===== config.mk =====
export PLATFORM = asap7
export DESIGN_NAME = window_seq_ctrl
export DESIGN_NICKNAME = d
export VERILOG_FILES = /design/src/rtl/window_seq_ctrl.sv
export SDC_FILE = /design/constraint.sdc
export NUM_CORES = 1
export LEC_CHECK = 0
export ABC_CLOCK_PERIOD_IN_PS = 260
export BUFFER_PORTS_ARGS = -buffer_cell BUFx2_ASAP7_75t_R
export CAP_MARGIN = 0
export CORE_ASPECT_RATIO = 0.5
export CORE_UTILIZATION = 60
export CORNER = BC
export CTS_CLUSTER_SIZE = 28
export DETAILED_ROUTE_END_ITERATION = 8
export GPL_TIMING_DRIVEN = 0
export HOLD_SLACK_MARGIN = 2.0
export PLACE_DENSITY = 0.87
export REMOVE_ABC_BUFFERS = 1
export SYNTH_ARGS = -nofsm -noshare
export SYNTH_HDL_FRONTEND = slang
export SYNTH_SLANG_ARGS = --single-unit

===== constraint.sdc =====
# times in ps, capacitances in fF
create_clock -name clk -period 260 [get_ports clk]
set_input_delay 39 -clock clk [delete_from_list [all_inputs] [get_ports clk]]
set_output_delay 39 -clock clk [all_outputs]
set_load 0.5 [all_outputs]

===== src/rtl/window_seq_ctrl.sv =====
// 3x3 line-buffer feed sequencer: streams one frame from the feature
// buffer and tags each cycle that holds a complete non-wrapping window.
module window_seq_ctrl #(
  parameter int W_L1   = 28,
  parameter int W_L2   = 12,
  parameter int AWIDTH = 10,
  parameter int RD_LAT = 1,
  parameter int CWIDTH = 5
) (
  input  logic              clk,
  input  logic              rst,
  input  logic              start,
  input  logic              layer_sel,
  input  logic [AWIDTH-1:0] base_addr,
  output logic              rd_en,
  output logic [AWIDTH-1:0] rd_addr,
  output logic              convlayer_state,
  output logic              win_valid,
  output logic [CWIDTH-1:0] win_row,
  output logic [CWIDTH-1:0] win_col,
  output logic              busy,
  output logic              done
);

  typedef enum logic [1:0] {
    S_IDLE,
    S_FEED,
    S_DRAIN,
    S_DONE
  } state_t;

  state_t r_state;
  state_t w_next;

  logic [CWIDTH-1:0] r_w;
  logic [CWIDTH-1:0] r_row;
  logic [CWIDTH-1:0] r_col;
  logic [CWIDTH-1:0] r_dcnt;
  logic [AWIDTH-1:0] r_addr;
  logic              r_layer;

  logic [RD_LAT:0]             r_tv;
  logic [RD_LAT:0][CWIDTH-1:0] r_tr;
  logic [RD_LAT:0][CWIDTH-1:0] r_tc;

  logic [CWIDTH-1:0] w_wm1;
  logic              w_accept;
  logic              w_feed;
  logic              w_col_last;
  logic              w_last;
  logic              w_drain_end;
  logic              w_tvalid;

  assign w_wm1       = r_w - CWIDTH'(1);
  assign w_accept    = (r_state == S_IDLE) && start;
  assign w_col_last  = (r_col == w_wm1);
  assign w_last      = w_col_last && (r_row == w_wm1);
  assign w_drain_end = (r_dcnt == CWIDTH'(RD_LAT));

  // State register
  always_ff @(posedge clk) begin
    if (!rst) r_state <= S_IDLE;
    else      r_state <= w_next;
  end

  // Next-state and per-state control outputs
  always_comb begin
    w_next = r_state;
    w_feed = 1'b0;
    busy   = 1'b0;
    done   = 1'b0;
    unique case (r_state)
      S_IDLE: begin
        if (start) w_next = S_FEED;
      end
      S_FEED: begin
        w_feed = 1'b1;
        busy   = 1'b1;
        if (w_last) w_next = S_DRAIN;
      end
      S_DRAIN: begin
        busy = 1'b1;
        if (w_drain_end) w_next = S_DONE;
      end
      S_DONE: begin
        busy   = 1'b1;
        done   = 1'b1;
        w_next = S_IDLE;
      end
    endcase
  end

  // Frame latches, raster counters, address and drain counter
  always_ff @(posedge clk) begin
    if (!rst) begin
      r_w     <= '0;
      r_row   <= '0;
      r_col   <= '0;
      r_addr  <= '0;
      r_layer <= 1'b0;
      r_dcnt  <= '0;
    end else begin
      if (w_accept) begin
        r_layer <= layer_sel;
        r_w     <= layer_sel ? CWIDTH'(W_L2) : CWIDTH'(W_L1);
        r_addr  <= base_addr;
        r_row   <= '0;
        r_col   <= '0;
      end else if (w_feed) begin
        r_addr <= r_addr + AWIDTH'(1);
        if (w_col_last) begin
          r_col <= '0;
          r_row <= r_row + CWIDTH'(1);
        end else begin
          r_col <= r_col + CWIDTH'(1);
        end
      end
      if (r_state == S_DRAIN) r_dcnt <= r_dcnt + CWIDTH'(1);
      else                    r_dcnt <= '0;
    end
  end

  // Tag delay line: memory latency plus the line-buffer input register
  always_ff @(posedge clk) begin
    if (!rst) begin
      r_tv <= '0;
      r_tr <= '0;
      r_tc <= '0;
    end else begin
      r_tv[0] <= w_feed;
      r_tr[0] <= r_row;
      r_tc[0] <= r_col;
      for (int i = 1; i <= RD_LAT; i++) begin
        r_tv[i] <= r_tv[i-1];
        r_tr[i] <= r_tr[i-1];
        r_tc[i] <= r_tc[i-1];
      end
    end
  end

  assign w_tvalid = r_tv[RD_LAT]
                 && (r_tr[RD_LAT] >= CWIDTH'(2))
                 && (r_tc[RD_LAT] >= CWIDTH'(2));

  assign rd_en           = w_feed;
  assign rd_addr         = r_addr;
  assign convlayer_state = r_layer;
  assign win_valid       = w_tvalid;
  assign win_row = w_tvalid ? r_tr[RD_LAT] - CWIDTH'(2) : '0;
  assign win_col = w_tvalid ? r_tc[RD_LAT] - CWIDTH'(2) : '0;

endmodule

==> run metrics, run 1 <==
status finished, final reports clean; CP startpoint kind register; HP Class in2reg; routed wire length 538 um; Post-Place Worst Slack 40.9 ps; compound-gate portion of the synthesized area 14.0%; Longest Clk Path Bufs 2; Post-Layout Cell Count 329; Final Max Slew Viols 0; maxcap violations 0; detailed placement HPWL 397 um; setup tns final 0 ps; Final setup viols 0; die height 7.40 um; initial core utilization 63.4%; unrepaired setup endpoints after global routing no; Mapped Cells 258; Slew @ Worst Pin 144 ps; via count 2213; vias in the first global route 2140; Worst Skew 2.63 ps; Max-slew headroom 55.1%; syn avg cell area 0.136 um^2; GR Util All Layers 7.36%; Reg clk slew, reported paths 22 ps; overall power approximately 620 uW; Worst EP arrival 197 ps; largest family of logic cells by synthesized area simple AND/OR/NAND/NOR gates; hold path cells 2; Cell Pwr Density ~16000 nW/um^2; Worst-Skew Late Latency 44 ps; Worst R2R Path Depth 4; Root Driver BUFx4; XOR/XNOR share of the synthesized area between 5 and 6%; register area share after synthesis 43.4%; Worst Path Max Fanout 16; drt drc 0; global-route wire length before repair 896 um; Fin. Hold Viols 0; GRT overflow 0; fin crit share 90.7%; largest net degree at the start of global routing 31; crit end category output pin; Std-Cell Rows 19; post-layout util a little under three quarters; Hold Buf Count CTS 0; placed insts about 320; DRT Pass-1 Iters 4; IO Port Bufs 38; # IOs 39; area of the die 94.7 um^2; final net count a little over 300; Core Footprint 55.1 um^2; adder-cell share of the synthesized area 0%; min cycle time layout between 200 and 250 ps; DR iter-0 viols between 50 and 60; Distinct cells, synth 31; CTS tree done; number of fill cells 257; worst vdd ir 0.00816 V; Max Freq between 4000 and 5000 MHz; Pleak 23.9 nW; Yosys warnings 1; Crit path required time 221 ps; simple-gate portion of the synthesized area between 30% and 40%; Area Overhead vs Synth 12.4%; GP Congestion 0.561; Yosys reg bits 52; PnR worst setup slack roughly 24 ps; H-tree levels 2; CP Class reg2out; drt wl/cell between 1.5 and 2 um; CTS Buf Count 5; ANT cells 0; antenna viol nets, final 0; Synth Cell Area 35.0 um^2; TritonCTS Sinks 52; vias per std cell between 6 and 7; Setup Fix Bufs, Post-CTS 0; share of post-route cells with drive strength above 1 36.8%; Die Wd 12.8 um
==> Yosys cell counts <==
library cell / instances / area [um^2]
OA21x2: 9 / 0.919
INVx1: 28 / 1.22
AND5x1: 1 / 0.117
OR4x1: 6 / 0.612
BUFx6f: 1 / 0.146
NAND2x1: 9 / 0.787
AO32x1: 5 / 0.583
BUFx2: 9 / 0.656
OA211x2: 2 / 0.233
AND3x1: 21 / 1.84
AO21x1: 6 / 0.525
AND2x2: 25 / 2.19
AO21x2: 1 / 0.102
AND4x1: 3 / 0.306
AOI211x1: 2 / 0.350
BUFx3: 3 / 0.262
DFFHQNx1: 52 / 15.2
XOR2x2: 6 / 0.962
AO221x2: 2 / 0.321
OR3x2: 1 / 0.102
OAI21x1: 4 / 0.467
OR2x2: 4 / 0.350
AO31x2: 2 / 0.467
NAND3x1: 3 / 0.481
NOR3x1: 2 / 0.321
OR5x1: 7 / 0.816
AO211x2: 1 / 0.233
XNOR2x2: 7 / 1.12
NOR2x1: 19 / 1.66
OR3x1: 11 / 0.962
AOI21x1: 6 / 0.700
==> kinds of logic after synthesis <==
| logic type | count (synthesis) |
|---|---|
| AO/OA/AOI/OAI | 40 |
| XOR/XNOR | 13 |
| buffers and inverters | 41 |
| flip-flops | 52 |
| AND/OR/NAND/NOR | 112 |
==> worst paths after layout <==
| kind | from | to | slack [ps] |
|---|---|---|---|
| min | base_addr[4] | rd_addr[4] | 13 |
| max | r_state[0] | rd_en | 24 |
| max reg2reg | r_state[1] | rd_addr[9] | 46 |
| min reg2reg | r_tr[0] | r_tr[5] | 31 |
==> repair_timing <==
action	in CTS	in global routing
endpoints found under the hold margin	0	0
resized for setup	0	1
setup endpoints to repair	0	1
==> report_power, final <==
part / total, mW / switching (mW) / leakage, nW / internal (mW)
combinational: 0.0712 / 0.0352 / 14.2 / 0.0360
clock: 0.229 / 0.102 / 1.16 / 0.127
sequential: 0.324 / 0.0122 / 8.56 / 0.312
total: 0.625 / 0.150 / 23.9 / 0.475
==> metal layers <==
metal	wire length [um]	global-route usage [%]	vias to the layer above	part of all wire, %
M7	0	0	-	0
M6	0	0	0	0
M5	18	2.34	0	3.3
M4	43	2.85	19	8.0
M3	257	15.3	99	48
M2	218	15.5	1158	41
M1	-	-	937	-
==> through the flow <==
| step | hold slack (ps) | cell area [um^2] |
|---|---|---|
| floorplan | 32.8 | 33.9 |
| global placement | 32.9 | 37.8 |
| global route | 12.2 | 39.3 |
| CTS | 13.1 | 39.3 |
| finish | 13.1 | 39.3 |
| detailed placement | 33.2 | 37.8 |
==> flip-flops by register name (all words and copies together), names as in the netlist <==
register and cells:
r_tc 10, r_tr 10, rd_addr 10, r_col 5
r_dcnt 5, r_row 5, r_state 2, r_tv 2
r_w 2, convlayer_state 1
==> placed cells by master (no fill, tap or decap) <==
cell,n
DFFHQNx1,51
BUFx2,38
INVx1,28
AND2x2,25
AND3x1,21
NOR2x1,19
OR3x1,11
NAND2x1,9
OA21x2,9
XNOR2x2,7
OR5x1,7
AO21x1,6
AOI21x1,6
XOR2x2,6
OR4x1,6
AO32x1,5
BUFx4,5
OR2x2,4
OAI21x1,4
NAND3x1,3
AND4x1,3
AOI211x1,2
NOR3x1,2
AO221x2,2
AO31x2,2
OA211x2,2
AND5x1,1
OR3x2,1
AO211x2,1
AO21x2,1
CKINVDCx5p33,1
BUFx24,1
BUFx12,1
DFFHQNx2,1
==> cell type report <==
type / instances / area [um^2] / area share (%)
flip-flops and latches: 52 / 15.2 / 38.6
repair buffers: 38 / 2.77 / 7.05
clock inverters: 1 / 0.321 / 0.816
multi-input cells: 165 / 17.5 / 44.6
clock buffers: 7 / 1.18 / 3.00
inverters: 28 / 1.22 / 3.12
well taps: 38 / 1.11 / 2.82
==> worst max-delay path: stages (launching register included) <==
cell	delay [ps]
DFFHQNx2	66
INVx1	21
NAND2x1	25
INVx1	20
BUFx2	19
Power figures use the tool's default switching activity.
==> run 2, diff against run 1 <==
- CELL_PAD_IN_SITES_DETAIL_PLACEMENT: unset -> 0
- CELL_PAD_IN_SITES_GLOBAL_PLACEMENT: unset -> 2
- CORE_UTILIZATION: 60 -> 41
- PLACE_DENSITY: 0.87 -> 0.89
==> run metrics, run 2 (same netlist as run 1, synthesis figures left out) <==
Final Max Slew Viols 0; Gate power share roughly 11%; Seq pwr share 51.9%; status finished, final reports clean; unrepaired setup endpoints after global routing no; Max-slew headroom 55.7%; GP Congestion 0.506; wl on M2 between 200 and 250 um; crit end category output pin; IO Port Bufs 38; routed wire length 543 um; vias in the first global route around 2100; Cell Pwr Density 15800 nW/um^2; Reg clk slew, reported paths approximately 22 ps; routed wl M3 between 200 and 250 um; GRT overflow 0; Std-Cell Rows 23; Core Footprint just over 80 um^2; Worst-Skew Late Latency 44 ps; area of the die 128 um^2; M4 Routed Length 44 um; global-route wire length before repair 910 um; Switching Share 23.9%; Slew @ Worst Pin 142 ps; Longest Clk Path Bufs 2; die height 8.53 um; Worst Path Max Fanout 16; TritonCTS Sinks 52; Internal Power 475 uW; ANT cells 0; H-tree levels 2; initial core utilization 43.3%; Max Freq 4250 MHz; DRT Pass-1 Iters 3; vias per std cell 6.36; final net count 304; Worst EP arrival 196 ps; via count approximately 2100; Pleak 23.9 nW; Post-Layout Cell Count approximately 340; overall power 625 uW; Setup Fix Bufs, Post-CTS 0; Final Instance Area 39.5 um^2; Fin. Hold Viols 0; fin crit share about 90%; antenna viol nets, final 0; HP Class in2reg; most common cell after layout, fill and taps aside DFFHQNx1; placed insts 329; CTS tree done; number of fill cells 404; drt drc 0; largest net degree at the start of global routing 31; CTS Buf Count 5; detailed placement HPWL 410 um; share of post-route cells with drive strength above 1 36.8%; GR Util All Layers between 5 and 6%; Die Wd 15.1 um; Root Driver BUFx4; Worst Skew 2.80 ps; min cycle time layout 235 ps; setup tns final 0 ps; DP Area 38.0 um^2; # IOs 39; DR iter-0 viols 65; Crit path required time 221 ps; Sw Pwr about 150 uW; Final setup viols 0; CP Class reg2out; maxcap violations 0; drt wl/cell 1.61 um; most frequent cells in the layout DFFHQNx1, BUFx2, INVx1; CP startpoint kind register; Area Overhead vs Synth 13.0%; post-layout util 48.9%; worst vdd ir 0.00514 V; clock network fraction of design power 36.8%
## run 2: cell counts in the layout (fill, tap and decap cells not counted)
Identical to the previous run, type by type.
## run 2: worst paths after layout
| kind | start | endpoint | slack [ps] | depth (start not counted) |
|---|---|---|---|---|
| setup / recovery | r_state[0] | rd_en | 25 | 4 |
| hold / removal | base_addr[4] | rd_addr[4] | 13 | 2 |
| setup reg to reg | r_state[1] | rd_addr[9] | 45 | 4 |
| hold reg to reg | r_tc[2] | r_tc[7] | 33 | 1 |
## run 2: layer usage
metal	share of wire, %	vias to the layer above	track usage (%)
M7	0	-	0
M6	0	0	0
M5	4.6	0	2.05
M4	8.1	28	2.14
M3	43	81	10.6
M2	44	1097	12.1
M1	-	937	-
## run 2: power by group through the flow
stage          clock network [mW]  logic (mW)  registers [mW]
3_3_place_gp                    0      0.0708           0.336
5_1_grt                     0.242      0.0741           0.325
2_1_floorplan                   0      0.0518           0.335
4_1_cts                     0.234      0.0714           0.324
3_5_place_dp                    0      0.0711           0.336
6_report                    0.230      0.0705           0.324
## run 2: area by class of cell
type                    instances  area, um^2  share of cell area, %
clock inverters                 1       0.321                  0.811
flip-flops and latches         52        15.2                   38.4
clock buffers                   7        1.18                   2.99
multi-input cells             165        17.5                   44.3
inverters                      28        1.22                   3.10
well taps                      46        1.34                   3.39
repair buffers                 38        2.77                   7.01
## run 2: worst max-delay path, cell delays in order, from the launching register on
cell	delay [ps]
DFFHQNx2	66
INVx1	21
NAND2x1	25
INVx1	20
BUFx2	18
## run 2: repair_timing
action / 4_1_cts / 5_1_grt
gates resized for setup: 0 / 1
hold buffers: 0 / 0
endpoints found under the setup margin: 0 / 1
## run 2: per-stage QoR
step	setup WS, ps	hold slack [ps]
after floorplan	62.2	32.8
after global routing	14.7	11.1
final	24.9	12.8
after detailed placement	40.2	33.0
after global placement	41.6	33.1
after CTS	5.54	12.0
==> run 3, diff against run 2 <==
- ABC_CLOCK_PERIOD_IN_PS: 260 -> 240
- CORE_UTILIZATION: 41 -> 38
- PLACE_DENSITY: 0.89 -> 0.84
- clock period: 260 -> 240 ps (I/O delays scaled with it)
==> run metrics, run 3 (same netlist as run 1, synthesis figures left out) <==
Longest Clk Path Bufs 2; Die Wd 15.6 um; crit end category output pin; # IOs 39; H-tree levels 2; global-route wire length before repair between 900 and 1000 um; Core Footprint 87.5 um^2; Cell Pwr Density 16600 nW/um^2; Pleak 23.9 nW; antenna viol nets, final 0; largest net degree at the start of global routing 31; share of post-route cells with drive strength above 1 37.2%; Max Freq 4400 MHz; DR iter-0 viols 31; CP startpoint kind register; Worst-Skew Late Latency 43 ps; Root Driver BUFx4; GRT overflow 0; Post-Layout Cell Count roughly 340; TritonCTS Sinks 52; Area Overhead vs Synth 12.6%; placed insts 331; setup tns final 0 ps; GP Congestion 0.517; maxcap violations 0; DP Area 38.1 um^2; unrepaired setup endpoints after global routing no; Crit path required time 204 ps; CTS Buf Count 5; min cycle time layout 227 ps; vias in the first global route 2072; vias per std cell about 6.3; fin crit share between 90% and 100%; IO Port Bufs 38; Fin. Hold Viols 0; detailed placement HPWL 417 um; Max-slew headroom 55.5%; area of the die 137 um^2; number of fill cells 435; initial core utilization about 40%; CTS tree done; Worst Skew about 2.2 ps; most frequent cells in the layout DFFHQNx1, BUFx2, INVx1; most common cell after layout, fill and taps aside DFFHQNx1; Final Instance Area 39.4 um^2; drt drc 0; via count 2141; Final Max Slew Viols 0; final net count 306; overall power 652 uW; HP Class in2reg; CP Class reg2out; Final setup viols 0; worst vdd ir 0.00448 V; die height just under 9 um; GR Util All Layers around 5.2%; Slew @ Worst Pin 142 ps; ANT cells 0; drt wl/cell roughly 1.6 um; routed wire length around 560 um; Worst EP arrival 191 ps; status finished, final reports clean; DRT Pass-1 Iters 3; Reg clk slew, reported paths ~22 ps; Std-Cell Rows 24; Worst Path Max Fanout 9
## run 3: cell count changes in the layout (fill, tap and decap cells not counted), sizes merged
cell,before,now
INV,28,29
CKINVDC,1,0
BUF,45,47
## run 3: power by group
group | total (mW) | internal, mW | switching (mW) | leakage (nW)
combinational | 0.0821 | 0.0408 | 0.0413 | 14.4
sequential | 0.348 | 0.338 | 0.0101 | 8.56
clock | 0.222 | 0.114 | 0.107 | 0.962
total | 0.652 | 0.493 | 0.159 | 23.9
## run 3: layer usage
layer  global-route usage [%]  part of all wire [%]  wire length [um]  up-vias
M1                          -                     -                 -      941
M2                       11.6                    44               249     1105
M3                       9.95                    45               255       75
M4                       1.95                   5.9                33       20
M5                       1.77                   3.9                22        0
M6                          0                     0                 0        0
M7                          0                     0                 0        -
## run 3: area by class of cell
cell class	instances	area [um^2]	area share (%)
clock buffers	7	1.02	2.59
clock inverters	1	0.102	0.259
inverters	28	1.22	3.11
multi-input cells	165	17.5	44.5
flip-flops and latches	52	15.2	38.5
well taps	48	1.40	3.55
repair buffers	40	2.95	7.48
## run 3: final timing paths
path                 from    endpoint  slack [ps]  cells past startpoint
min          base_addr[4]  rd_addr[4]          10                      2
max reg2reg    r_state[1]  rd_addr[7]          24                      4
max               r_tr[6]  win_col[2]          13                      5
min reg2reg       r_tc[3]     r_tc[8]          33                      1
## run 3: timing repair
action / in CTS / in global routing
endpoints found under the hold margin: 0 / 0
setup endpoints to repair: 1 / 1
hold buffers: 0 / 0
resized for setup: 1 / 0
pin swaps: 0 / 0
setup buffers: 0 / 2
## run 3: stage by stage
stage	utilization [%]	worst slack, ps	hold WS [ps]
2_1_floorplan	-	42.2	32.8
3_3_place_gp	43.5	21.7	33.1
3_5_place_dp	43.5	19.4	33.1
4_1_cts	44.8	6.97	9.65
5_1_grt	45.0	2.95	8.65
6_report	45.0	12.8	10.4
## run 3: worst max-delay path, stage by stage, from the launching register on
cell and delay [ps]:
DFFHQNx1 50, AND3x1 26, AO21x1 19, AOI21x1 17, AND2x2 22, BUFx2 13
